$ cat src/rtl/mips_fetch_pkg.sv
// Shared types and constants for the MIPS instruction-fetch front end.
package mips_fetch_pkg;

    localparam int unsigned XLEN          = 32;
    localparam int unsigned FETCH_ENTRY_W = 64;
    localparam int unsigned FIFO_CNT_W    = 2;

    localparam logic [XLEN-1:0] DEFAULT_RESET_PC   = 32'h0000_0000;
    localparam logic [XLEN-1:0] DEFAULT_EXC_VECTOR = 32'h0000_0080;

    // Fetch FSM state encoding
    localparam logic [0:0] ST_RUN  = 1'b0;
    localparam logic [0:0] ST_HALT = 1'b1;

    typedef struct packed {
        logic [XLEN-1:0] instr;
        logic [XLEN-1:0] pc;
    } fetch_entry_t;

    function automatic logic [XLEN-1:0] word_align(input logic [XLEN-1:0] addr);
        return addr & ~XLEN'(3);
    endfunction

endpackage

$ cat src/rtl/fetch_skid_fifo.sv
// Two-entry skid buffer holding fetched {instr, pc} pairs; head is a register.
module fetch_skid_fifo
    import mips_fetch_pkg::*;
(
    input  logic                  clk,
    input  logic                  rst_n,
    input  logic                  clear,
    input  logic                  push,
    input  fetch_entry_t          push_data,
    input  logic                  pop,
    output logic [FIFO_CNT_W-1:0] count,
    output fetch_entry_t          head
);

    fetch_entry_t tail;

    always_ff @(posedge clk) begin
        if (!rst_n) begin
            count <= '0;
            head  <= '0;
            tail  <= '0;
        end else if (clear) begin
            count <= '0;
        end else begin
            case ({push, pop})
                2'b10: begin
                    if (count == FIFO_CNT_W'(0)) head <= push_data;
                    else                         tail <= push_data;
                    count <= count + FIFO_CNT_W'(1);
                end
                2'b01: begin
                    head  <= tail;
                    count <= count - FIFO_CNT_W'(1);
                end
                2'b11: begin
                    // Occupancy unchanged; the new entry lands behind whatever remains
                    if (count == FIFO_CNT_W'(1)) begin
                        head <= push_data;
                    end else begin
                        head <= tail;
                        tail <= push_data;
                    end
                end
                default: ;
            endcase
        end
    end

    a_no_pop_empty: assert property (@(posedge clk) disable iff (!rst_n)
        !(pop && count == FIFO_CNT_W'(0)));
    a_no_push_full: assert property (@(posedge clk) disable iff (!rst_n)
        !(push && !pop && count == FIFO_CNT_W'(2)));

endmodule

$ cat src/rtl/fetch_sequencer.sv
// Instruction-fetch controller: owns the PC, issues one imem read per cycle and
// buffers responses for decode, handling redirects, exceptions and halt.
module fetch_sequencer
    import mips_fetch_pkg::*;
#(
    parameter logic [XLEN-1:0] RESET_PC   = DEFAULT_RESET_PC,
    parameter logic [XLEN-1:0] EXC_VECTOR = DEFAULT_EXC_VECTOR
) (
    input  logic            clk,
    input  logic            rst_n,
    output logic            imem_en,
    output logic [XLEN-1:0] imem_addr,
    input  logic [XLEN-1:0] imem_rdata,
    input  logic            redirect_valid,
    input  logic [XLEN-1:0] redirect_pc,
    input  logic            exc_req,
    input  logic            halt_req,
    output logic            out_valid,
    input  logic            out_ready,
    output logic [XLEN-1:0] out_instr,
    output logic [XLEN-1:0] out_pc,
    output logic            halted
);

    logic [0:0]            state;
    logic [0:0]            next_state;
    logic [XLEN-1:0]       fetch_pc;
    logic [XLEN-1:0]       next_pc;
    logic                  inflight;
    logic [XLEN-1:0]       inflight_pc;
    logic                  issue;
    logic                  flush;
    logic                  pop;
    logic                  push;
    logic [2:0]            occupancy;
    logic [FIFO_CNT_W-1:0] count;
    fetch_entry_t          head;
    fetch_entry_t          push_data;

    // State, PC and in-flight tracking
    always_ff @(posedge clk) begin
        if (!rst_n) begin
            state       <= ST_RUN;
            fetch_pc    <= RESET_PC;
            inflight    <= 1'b0;
            inflight_pc <= '0;
        end else begin
            state    <= next_state;
            fetch_pc <= next_pc;
            inflight <= issue;
            if (issue) inflight_pc <= fetch_pc;
        end
    end

    // Next-state, issue decision and PC update
    always_comb begin
        next_state = state;
        next_pc    = fetch_pc;
        issue      = 1'b0;
        pop        = out_valid && out_ready;
        flush      = exc_req || redirect_valid;
        push       = inflight && !flush;
        occupancy  = 3'(count) + 3'(inflight) - 3'(pop);

        case (state)
            ST_RUN: begin
                issue = rst_n && !halt_req && !flush && (occupancy < 3'd2);
                if (halt_req && !inflight) next_state = ST_HALT;
            end
            ST_HALT: begin
                if (!halt_req) next_state = ST_RUN;
            end
            default: next_state = ST_RUN;
        endcase

        // Exception takes priority over a simultaneous redirect
        if (exc_req)             next_pc = EXC_VECTOR;
        else if (redirect_valid) next_pc = word_align(redirect_pc);
        else if (issue)          next_pc = fetch_pc + XLEN'(4);
    end

    assign push_data = '{instr: imem_rdata, pc: inflight_pc};

    fetch_skid_fifo u_fifo (
        .clk       (clk),
        .rst_n     (rst_n),
        .clear     (flush),
        .push      (push),
        .push_data (push_data),
        .pop       (pop),
        .count     (count),
        .head      (head)
    );

    assign imem_en   = issue;
    assign imem_addr = fetch_pc;
    assign out_valid = (count != FIFO_CNT_W'(0));
    assign out_instr = head.instr;
    assign out_pc    = head.pc;
    assign halted    = (state == ST_HALT);

endmodule

$ cat config.mk
export PLATFORM = ihp-sg13g2
export DESIGN_NAME = fetch_sequencer
export DESIGN_NICKNAME = d
export VERILOG_FILES = /design/src/rtl/mips_fetch_pkg.sv /design/src/rtl/fetch_skid_fifo.sv /design/src/rtl/fetch_sequencer.sv
export SDC_FILE = /design/constraint.sdc
export NUM_CORES = 1
export LEC_CHECK = 0
export BUFFER_PORTS_ARGS = -buffer_cell sg13g2_buf_2
export CAP_MARGIN = 0
export CORE_ASPECT_RATIO = 0.7
export CORE_MARGIN = 17
export CORE_UTILIZATION = 50
export CTS_CLUSTER_DIAMETER = 100
export DETAILED_ROUTE_END_ITERATION = 10
export GPL_ROUTABILITY_DRIVEN = 0
export GPL_TIMING_DRIVEN = 0
export HOLD_SLACK_MARGIN = 0.1
export PLACE_DENSITY_LB_ADDON = 0.15
export SLEW_MARGIN = 20
export SYNTH_ARGS = -nofsm -noshare
export SYNTH_HDL_FRONTEND = slang
export SYNTH_SLANG_ARGS = --single-unit
$ cat constraint.sdc
create_clock -name clk -period 2.65 [get_ports clk]
set_input_delay 0.3975 -clock clk [delete_from_list [all_inputs] [get_ports clk]]
set_output_delay 0.3975 -clock clk [all_outputs]
set_load 0.005 [all_outputs]
==> summary.md, run 1 <==
| Metric | Value |
|---|---|
| Status | finished, violations left |
| Violated checks | max-fanout violations |
| Syn-to-layout area delta | 26.33% |
| Number of synthesized register bits | between 150 and 200 |
| Non-filler cells in the finished layout | between 1000 and 1500 |
| First-pass GRT wire length | 59950 um |
| Vias/cell | 5.348 |
| Ys flop type | dfrbpq_1 |
| PwrDens | around 300 nW/um^2 |
| Hold crit path type | primary input to register |
| FP Rows | 41 |
| Setup TNS Final | 0 ns |
| Height of the die | between 150 and 200 um |
| H-Tree Depth | 5 |
| Pre-Repair DR Iteration Count | 5 |
| Io pins | 169 |
| Skew final | 0.008582 ns |
| Overall routing resource usage | 0.1037 |
| Max-fanout violation count | 1 |
| Initial core utilization | 0.5162 |
| Register Area | around 9200 sq um |
| Worst R2R Setup Slack | 0.70 ns |
| Sequential fraction of the synthesis area | 0.5071 |
| Final setup violation count | 0 |
| CP Data Required Time | about 2.3 ns |
| RSZ-0062 raised after global routing | false |
| Synth top area cells | dfrbpq_1, mux2_1, a21oi_1, and2_1, o21ai_1 |
| CP Max Fanout | 8 |
| Synth top area share | 0.5071 |
| Fin. Hold Viols | 0 |
| Clk slew on worst S/H paths | approximately 0.030 ns |
| Post-CTS Setup Inserts | 0 |
| Proportion of layout cells with a drive suffix above 1 | 0.1853 |
| CP Launch Type | register |
| Antenna violations before repair | 0 |
| Cts hold-fix bufs | 0 |
| Initial DRC count | about 350 |
| Routed wire length | roughly 40000 um |
| Crit path DAT | 1.95 ns |
| Detail Route Antenna Nets | 0 |
| RR Startpoint | u_fifo.count[1]$_SDFFE_PP0P_ |
| Hold Startpoint | redirect_pc[18] |
| Ys Warns | 1 |
| R2R depth | 11 |
| Syn Area/Cell | between 15 and 20 sq um |
| Synthesized instance count | slightly above 1000 |
| Worst setup path endpoint | imem_en |
| Core Box Area | between 30000 and 40000 sq um |
| Final WS setup | roughly 0.3 ns |
| Max Slew Vio Count | 0 |
| Max_slew headroom | 0.8061 |
| Dpl cells | between 1000 and 1500 |
| Worst-Skew Late Latency | roughly 0.37 ns |
| Die Wd | 261.8 um |
| TritonCTS clock tree | built |
| FF-to-FF End | u_fifo.head[38]$_SDFFE_PN0P_ |
| Util after Layout | 0.6521 |
| # clock sinks | 188 |
| Min Tclk post-route | 2.352 ns |
| DP Worst Slack | 0.5521 ns |
| Detailed placement HPWL | around 31000 um |
| Fillers | roughly 1800 |
| Largest net degree at the start of global routing | 17 |
| I/O Buffers | around 160 |
| Leak | a little over 900 nW |
| Max VDD drop | ~3.3 mV |
| Routed WL per cell | 26.86 um |
| Max clock buf depth | 3 |
| Max Clk Rate | approximately 0.43 GHz |
| Multi-input logic area | about 7200 sq um |
| Die ar. | just over 50000 sq um |
| Final Cycle Share | 0.8874 |
| Diodes inserted | 0 |
| # DRC | 0 |
| PostCTS Resize Cnt | 0 |
| Cell area after synthesis | roughly 18000 sq um |
| Nets@finish | 1547 |
| Worst-Margin Slew | 0.4861 ns |
| Kind of capture point of the worst setup path | output port |
| Synth cell types | 42 |
| Commonest non-fill, non-tap cells in the layout | dfrbpq_1, tiehi, buf_2 |
| Grt ovf | 0 |
| Synth area leader | dfrbpq_1 |
| Critical setup path kind | register to output port |
| Via count of the routed design | around 7900 |
| Root buf cell | buf_8 |
| Max_cap viols | 0 |
| Setup crit start | inflight$_SDFF_PN0_ |
| # Taps | 0 |
| Vias in the first global route | 8334 |
| CTS Buf Count | 49 |
## cell usage after synthesis (10+ instances only)
| cell type | instances |
|---|---|
| o21ai_1 | 87 |
| nand2_1 | 26 |
| buf_1 | 48 |
| mux2_1 | 142 |
| mux2_2 | 16 |
| inv_1 | 135 |
| nand4_1 | 15 |
| buf_2 | 22 |
| or2_1 | 11 |
| nor2_1 | 10 |
| dfrbpq_1 | 188 |
| and4_1 | 13 |
| nor3_1 | 11 |
| and2_1 | 99 |
| a21oi_1 | 102 |
## kinds of logic after synthesis
logic type,after synthesis,synth area share
flops,188,0.5071
mux,158,0.1594
other cells,2,0.0007992
xor+xnor,10,0.007992
compound gates,208,0.1074
buf+inv,225,0.09710
simple gates,226,0.1202
## per-layer routing
layer / up-vias / GRT usage / routed length [um]
Metal2: 3490 / 0.2417 / 20310
Metal5: - / 0 / 71
Metal3: 138 / 0.1799 / 18610
Metal1: 4277 / - / -
Metal4: 5 / 0 / 735
## sequential cells by signal (all words and copies together) (netlist names)
register      count
u_fifo.tail      62
halted            1
inflight          1
u_fifo.count      2
u_fifo.head      62
imem_addr        30
inflight_pc      30
## power by group
group	total, mW	internal, mW	switching, mW
logic	0.322	0.132	0.189
registers	3.91	3.89	0.0208
clock network	2.70	1.80	0.902
## metrics by stage
| stage | power (mW) | area (sq um) | hold WS, ns |
|---|---|---|---|
| 4_1_cts | 6.945 | 22940 | 0.1931 |
| 3_3_place_gp | 4.236 | 20980 | 0.3214 |
| 2_1_floorplan | 4.117 | 19540 | 0.3126 |
| 3_5_place_dp | 4.258 | 21420 | 0.3235 |
| 5_1_grt | 7.108 | 22940 | 0.1898 |
| 6_report | 6.930 | 22940 | 0.2085 |
## critical path, cell delays in order, from the launching register on
cell and delay [ns]:
dfrbpq_1 0.20, buf_16 0.09, nor2b_2 0.09, nor4_2 0.38, o21ai_1 0.19, buf_8 0.15
inv_16 0.04, buf_8 0.07, buf_1 0.21, buf_2 0.14
## final cells by class
| cell class | count | share of cell area |
|---|---|---|
| flip-flops and latches | 188 | 0.4014 |
| clock inverters | 4 | 0.0009489 |
| tie cells | 192 | 0.06073 |
| plain buffers | 88 | 0.04286 |
| inverters | 137 | 0.03400 |
| multi-input cells | 602 | 0.3127 |
| repair buffers | 219 | 0.08184 |
| clock buffers | 49 | 0.06555 |
## worst min path at each step
stage / end / cells past startpoint
global placement: u_fifo.head[34]$_SDFFE_PN0P_ / 2
global route: imem_addr[18]$_SDFFE_PP0P_ / 3
CTS: imem_addr[18]$_SDFFE_PP0P_ / 3
detailed placement: u_fifo.head[12]$_SDFFE_PN0P_ / 2
finish: imem_addr[18]$_SDFFE_PP0P_ / 3
floorplan: halted$_SDFF_PN0_ / 2
Power figures use the tool's default switching activity.
==> run 2, diff against run 1 <==
--- a/config.mk
+++ b/config.mk
@@ -7,15 +7,18 @@
 export LEC_CHECK = 0
 export BUFFER_PORTS_ARGS = -buffer_cell sg13g2_buf_2
 export CAP_MARGIN = 0
+export CELL_PAD_IN_SITES_DETAIL_PLACEMENT = 0
+export CELL_PAD_IN_SITES_GLOBAL_PLACEMENT = 2
 export CORE_ASPECT_RATIO = 0.7
 export CORE_MARGIN = 17
-export CORE_UTILIZATION = 50
+export CORE_UTILIZATION = 42
 export CTS_CLUSTER_DIAMETER = 100
 export DETAILED_ROUTE_END_ITERATION = 10
 export GPL_ROUTABILITY_DRIVEN = 0
 export GPL_TIMING_DRIVEN = 0
 export HOLD_SLACK_MARGIN = 0.1
 export PLACE_DENSITY_LB_ADDON = 0.15
+export SKIP_CTS_REPAIR_TIMING = 1
 export SLEW_MARGIN = 20
 export SYNTH_ARGS = -nofsm -noshare
 export SYNTH_HDL_FRONTEND = slang
==> run 2 against run 1 <==
The run still ends with max-fanout violations unresolved. Clock skew shrank 0.0029 ns. Fmax increased by 5.5%. Clock power is essentially flat. Utilization down 11 points. Critical endpoint unchanged.
==> summary.md, run 2 (synthesis gave the netlist of run 1 again) <==
| Metric | Value |
|---|---|
| Slowest cell on crit path | nor4_2 |
| PwrDens | 302.6 nW/um^2 |
| Largest regs | u_fifo.head x62, u_fifo.tail x62 |
| Dpl cells | 1426 |
| Worst-Margin Slew | 0.3680 ns |
| Violated checks | max-fanout violations |
| Max-fanout violation count | 1 |
| Vias/cell | 5.255 |
| Skew final | about 0.0057 ns |
| Diodes inserted | 0 |
| Flop pwr share | 0.563 |
| Core Box Area | ~42000 sq um |
| Pwr Total | 6.944 mW |
| Worst-Skew Late Latency | about 0.37 ns |
| Max_cap viols | 0 |
| RSZ-0062 raised after global routing | false |
| Final Cycle Share | 0.8409 |
| Min Tclk post-route | around 2.2 ns |
| Die ar. | between 50000 and 60000 sq um |
| Detail Route Antenna Nets | 0 |
| Via count of the routed design | just under 8000 |
| Fin. Hold Viols | 0 |
| I/O Buffers | around 160 |
| # DRC | 0 |
| Vias in the first global route | roughly 8500 |
| Io pins | 169 |
| # clock sinks | 188 |
| Commonest non-fill, non-tap cells in the layout | dfrbpq_1, tiehi, buf_2 |
| Placed Area | around 21000 sq um |
| Nets@finish | 1547 |
| Max Clk Rate | around 0.45 GHz |
| CP Data Required Time | between 2 and 2.5 ns |
| Die Wd | between 200 and 300 um |
| Root buf cell | buf_8 |
| Pre-Repair DR Iteration Count | 4 |
| Combinational cell fraction of total power | 0.046 |
| CP Launch Type | register |
| Setup TNS Final | 0 ns |
| Height of the die | ~210 um |
| Max Slew Vio Count | 0 |
| Max VDD drop | just under 5 mV |
| Syn-to-layout area delta | 26.33% |
| Cell family with most CP delay | buffers and inverters |
| Final setup violation count | 0 |
| H-Tree Depth | 5 |
| Leak | 1332 nW |
| Initial DRC count | around 280 |
| Status | finished, violations left |
| Clk slew on worst S/H paths | 0.03 ns |
| Routed wire length | 40920 um |
| Fillers | around 2400 |
| Overall routing resource usage | 0.09206 |
| TritonCTS clock tree | built |
| # Taps | 0 |
| Max clock buf depth | 3 |
| Worst Path Buf+Inv | 6 |
| Antenna violations before repair | 0 |
| Kind of capture point of the worst setup path | output port |
| Pint | between 5 and 6 mW |
| Critical setup path kind | register to output port |
| Crit-path max cell delay | between 0.2 and 0.3 ns |
| Detailed placement HPWL | about 32000 um |
| Hold crit path type | primary input to register |
| Non-filler cells in the finished layout | about 1500 |
| FP Rows | 45 |
| CTS Buf Count | 49 |
| First-pass GRT wire length | ~61000 um |
| CP Max Fanout | 8 |
| Crit path DAT | around 1.8 ns |
| Worst R2R Setup Slack | roughly 0.65 ns |
| Routed WL per cell | between 20 and 30 um |
| Most used cell, CP | buf_8 |
| Psw | 1.125 mW |
| Final instance area | about 23000 sq um |
| Clock share of power | 0.391 |
| Grt ovf | 0 |
| Initial core utilization | 0.4303 |
| Max_slew headroom | 0.8532 |
| Proportion of layout cells with a drive suffix above 1 | 0.1853 |
| Crit path cell chain | buf_16, nor2b_2, nor4_2, o21ai_1, buf_8, inv_16, buf_8, buf_1, buf_2 |
| Largest net degree at the start of global routing | 17 |
| Sw frac | 0.1621 |
## run 2: per-stage QoR
| step | utilization | hold WS [ns] | setup WS [ns] |
|---|---|---|---|
| after global placement | 0.4971 | 0.3263 | 0.8701 |
| final | 0.5436 | 0.2145 | 0.4215 |
| after CTS | 0.5436 | 0.1863 | 0.3702 |
| after global routing | 0.5436 | 0.1838 | 0.2740 |
| after floorplan | - | 0.3126 | 1.160 |
| after detailed placement | 0.5074 | 0.3249 | 0.5985 |
## run 2: metal layers
metal	up-vias	wire length, um	GRT usage
Metal3	59	19730	0.1635
Metal4	0	235	0
Metal1	4272	-	-
Metal2	3441	20950	0.2097
Metal5	-	0	0
## run 2: power groups by stage
stage / registers (mW) / logic (mW) / clock network (mW)
floorplan: 3.94 / 0.179 / 0
global placement: 3.95 / 0.299 / 0
detailed placement: 3.95 / 0.317 / 0
CTS: 3.91 / 0.318 / 2.74
global route: 3.91 / 0.356 / 2.86
finish: 3.91 / 0.320 / 2.71
## run 2: final timing paths
| kind | cells after the start | end | from |
|---|---|---|---|
| hold / removal | 3 | halted$_SDFF_PN0_ | halt_req |
| setup / recovery | 9 | imem_en | inflight$_SDFF_PN0_ |
| setup reg to reg | 11 | u_fifo.head[11]$_SDFFE_PN0P_ | u_fifo.count[1]$_SDFFE_PP0P_ |
| hold reg to reg | 2 | u_fifo.head[29]$_SDFFE_PN0P_ | u_fifo.head[29]$_SDFFE_PN0P_ |
## run 2: worst min-delay path: cells and delay by family
family | cells | cell delay (ns)
and+or+nand+nor | 1 | 0.04
AOI/OAI and AO/OA | 1 | 0.04
buffers and inverters | 1 | 0.08
## run 2: layout make-up
| cell class | instances | area, sq um | share of cell area |
|---|---|---|---|
| sequential | 188 | 9210 | 0.4014 |
| timing repair buffer | 219 | 1878 | 0.08184 |
| clock buffer | 49 | 1504 | 0.06555 |
| multi-input combinational | 602 | 7174 | 0.3127 |
| clock inverter | 4 | 21.77 | 0.0009489 |
| inverter | 137 | 780.2 | 0.03400 |
| buffer | 88 | 983.4 | 0.04286 |
| tie | 192 | 1393 | 0.06073 |
==> run 3, diff against run 2 <==
--- a/config.mk
+++ b/config.mk
@@ -5,13 +5,14 @@
 export SDC_FILE = /design/constraint.sdc
 export NUM_CORES = 1
 export LEC_CHECK = 0
+export ABC_AREA = 1
 export BUFFER_PORTS_ARGS = -buffer_cell sg13g2_buf_2
 export CAP_MARGIN = 0
 export CELL_PAD_IN_SITES_DETAIL_PLACEMENT = 0
 export CELL_PAD_IN_SITES_GLOBAL_PLACEMENT = 2
 export CORE_ASPECT_RATIO = 0.7
 export CORE_MARGIN = 17
-export CORE_UTILIZATION = 42
+export CORE_UTILIZATION = 33
 export CTS_CLUSTER_DIAMETER = 100
 export DETAILED_ROUTE_END_ITERATION = 10
 export GPL_ROUTABILITY_DRIVEN = 0
==> constraint.sdc (replaced) <==
create_clock -name clk -period 1.98 [get_ports clk]
set_input_delay 0.297 -clock clk [delete_from_list [all_inputs] [get_ports clk]]
set_output_delay 0.297 -clock clk [all_outputs]
set_load 0.005 [all_outputs]
==> run 3 against run 2 <==
The run ends with max-fanout violations, negative setup slack unresolved. Largest cell class unchanged. Worst setup slack lost 0.81 ns. Sequential power grew 34%. First-iteration DRC count up 27%. Cell count grew 2.7%. Global-route usage down 0.89 points. Clock power is 34% higher.
==> summary.md, run 3 <==
| Metric | Value |
|---|---|
| Status | finished, violations left |
| Violated checks | max-fanout violations, negative setup slack |
| Worst R2R Setup Slack | -0.39 ns |
| RR Startpoint | imem_addr[2]$_SDFFE_PP0P_ |
| Max Slew Vio Count | 0 |
| Leak | between 1500 and 2000 nW |
| Setup crit start | imem_addr[2]$_SDFFE_PP0P_ |
| Worst Path Buf+Inv | 3 |
| Util after Layout | 0.4521 |
| Synthesized instance count | around 1000 |
| TritonCTS clock tree | built |
| Min Tclk post-route | about 2.4 ns |
| Clk slew on worst S/H paths | 0.03 ns |
| Vias in the first global route | 8442 |
| Crit path DAT | about 2.6 ns |
| CP Data Required Time | approximately 2.2 ns |
| Kind of capture point of the worst setup path | register |
| CTS Buf Count | 49 |
| Syn-to-layout area delta | 35.14% |
| Ys Warns | 1 |
| # Taps | 0 |
| Commonest non-fill, non-tap cell in the layout | a21oi_1 |
| RSZ-0062 raised after global routing | true |
| # clock sinks | between 150 and 200 |
| Dpl cells | around 1400 |
| Slowest cell on crit path | dfrbpq_2 |
| Critical Path Stages | 17 |
| Synth top area cells | dfrbpq_1, a21oi_1, o21ai_1, nand2_1, buf_1 |
| CP Launch Type | register |
| Fillers | between 2000 and 3000 |
| Detailed placement HPWL | 33050 um |
| Max VDD drop | 7.251 mV |
| Max clock buf depth | 3 |
| Non-filler cells in the finished layout | between 1500 and 2000 |
| Die ar. | about 65000 sq um |
| Grt ovf | 0 |
| Worst-Margin Slew | between 0.2 and 0.3 ns |
| Max-fanout violation count | 1 |
| Overall routing resource usage | 0.08320 |
| Cell family with most CP delay | simple AND/OR/NAND/NOR gates |
| Metal4 routed wirelength | 488 um |
| Synth cell types | 25 |
| Setup TNS Final | -2.411 ns |
| Max_cap viols | 0 |
| Via count of the routed design | just over 8000 |
| FP Rows | 48 |
| Die Wd | 296.4 um |
| PwrDens | 428.0 nW/um^2 |
| Hold crit path type | primary input to register |
| Most used cell, CP | nor3_2 |
| Largest regs | u_fifo.head x62, u_fifo.tail x62 |
| Io pins | approximately 170 |
| Final hold slack | about 0.12 ns |
| Routed WL per cell | ~27 um |
| Vias/cell | ~5.3 |
| Top-count cell post-synth | a21oi_1 |
| WL Metal3 | just over 20000 um |
| CP Max Fanout | 6 |
| Final setup violation count | 10 |
| Final Cycle Share | 1.197 |
| Pre-Repair DR Iteration Count | 4 |
| Height of the die | around 220 um |
| Fin. Hold Viols | 0 |
| Worst-Skew Late Latency | between 0.3 and 0.4 ns |
| Antenna violations before repair | 0 |
| Cell area after synthesis | 15910 sq um |
| H-Tree Depth | 5 |
| Multi-input logic area | ~5500 sq um |
| Max_slew headroom | 0.8956 |
| Number of synthesized register bits | about 190 |
| Commonest cells post-synth | a21oi_1, dfrbpq_1, o21ai_1, inv_1, nand2_1 |
| Synth area leader | dfrbpq_1 |
| Initial DRC count | between 300 and 400 |
| Final WS setup | -0.3894 ns |
| Sequential fraction of the synthesis area | 0.5790 |
| Ys flop type | dfrbpq_1 |
| Core Box Area | around 48000 sq um |
| Routed wire length | approximately 41000 um |
| Initial core utilization | 0.3346 |
| Detail Route Antenna Nets | 0 |
| Register Area | approximately 9200 sq um |
| Metal2 wire length | just over 20000 um |
| First-pass GRT wire length | just over 60000 um |
| Crit path cell chain | nand3_1, nor3_2, nand4_1, nor3_2, nand4_1, buf_2, nor3_2, nand4_1, buf_4, nor3_2, nand4_1, buf_2, nor3_2, nand2_1, nand2b_2, nand3_1, a21oi_1 |
| Root buf cell | buf_8 |
| Crit-path max cell delay | approximately 0.21 ns |
| Largest net degree at the start of global routing | 17 |
| Critical setup path kind | register to register |
| Diodes inserted | 0 |
| Synth top area share | 0.5790 |
| FF-to-FF End | imem_addr[28]$_SDFFE_PP0P_ |
| R2R depth | 17 |
| Pwr Total | a little over 9 mW |
| Worst setup path endpoint | imem_addr[28]$_SDFFE_PP0P_ |
| Proportion of layout cells with a drive suffix above 1 | 0.1619 |
| Max Clk Rate | around 0.42 GHz |
| Skew final | ~0.0065 ns |
| Nets@finish | 1586 |
| Syn Area/Cell | ~16 sq um |
| # DRC | 0 |
| Commonest non-fill, non-tap cells in the layout | a21oi_1, tiehi, dfrbpq_1 |
| I/O Buffers | 160 |
-- run 3: logic make-up (layout without fill, tap and decap cells) --
group                  after synthesis  count (layout)  share of synthesized area
XOR/XNOR                             4               4                   0.003650
flip-flops                         188             188                     0.5790
AO/OA/AOI/OAI                      435             435                     0.2520
AND/OR/NAND/NOR                    172             172                    0.09011
other                                2             192                  0.0009125
buffers and inverters              186             528                    0.07437
-- run 3: cell type report --
class	count	area share
sequential	188	0.4287
multi-input combinational	611	0.2574
timing repair buffer	290	0.1236
clock buffer	50	0.07030
tie	192	0.06482
buffer	82	0.02793
inverter	102	0.02616
clock inverter	4	0.001013
-- run 3: worst min-delay path by stage --
| stage | startpoint | to | slack [ns] | cells past startpoint |
|---|---|---|---|---|
| 3_3_place_gp | u_fifo.head[5]$_SDFFE_PN0P_ | u_fifo.head[5]$_SDFFE_PN0P_ | 0.29 | 2 |
| 4_1_cts | halt_req | halted$_SDFF_PN0_ | 0.06 | 3 |
| 5_1_grt | redirect_pc[2] | imem_addr[2]$_SDFFE_PP0P_ | 0.10 | 3 |
| 2_1_floorplan | inflight_pc[31]$_SDFFE_PN0P_ | inflight_pc[31]$_SDFFE_PN0P_ | 0.28 | 2 |
| 3_5_place_dp | u_fifo.head[43]$_SDFFE_PN0P_ | u_fifo.head[43]$_SDFFE_PN0P_ | 0.30 | 2 |
| 6_report | imem_rdata[19] | u_fifo.tail[51]$_SDFFE_PN0P_ | 0.12 | 3 |
-- run 3: stage by stage --
stage	area, sq um	setup WS [ns]
2_1_floorplan	17290	-0.07363
3_3_place_gp	18740	-0.6376
3_5_place_dp	19280	-0.6584
4_1_cts	20810	-0.6683
5_1_grt	21500	-0.5889
6_report	21500	-0.3894
-- run 3: report_power, final --
part           switching (mW)  internal (mW)  total [mW]
clock                    1.23           2.41        3.64
sequential             0.0258           5.20        5.22
combinational           0.210          0.129       0.339
-- run 3: worst min-delay path: cells and delay by family --
kind            cells  cell delay [ns]
compound gates      1             0.06
buf+inv             2             0.11
-- run 3: per-layer routing --
layer	global-route usage	up-vias	share of wire
Metal1	-	4405	-
Metal2	0.1809	3567	0.49
Metal3	0.1540	69	0.50
Metal4	0	0	0.012
Metal5	0	-	0
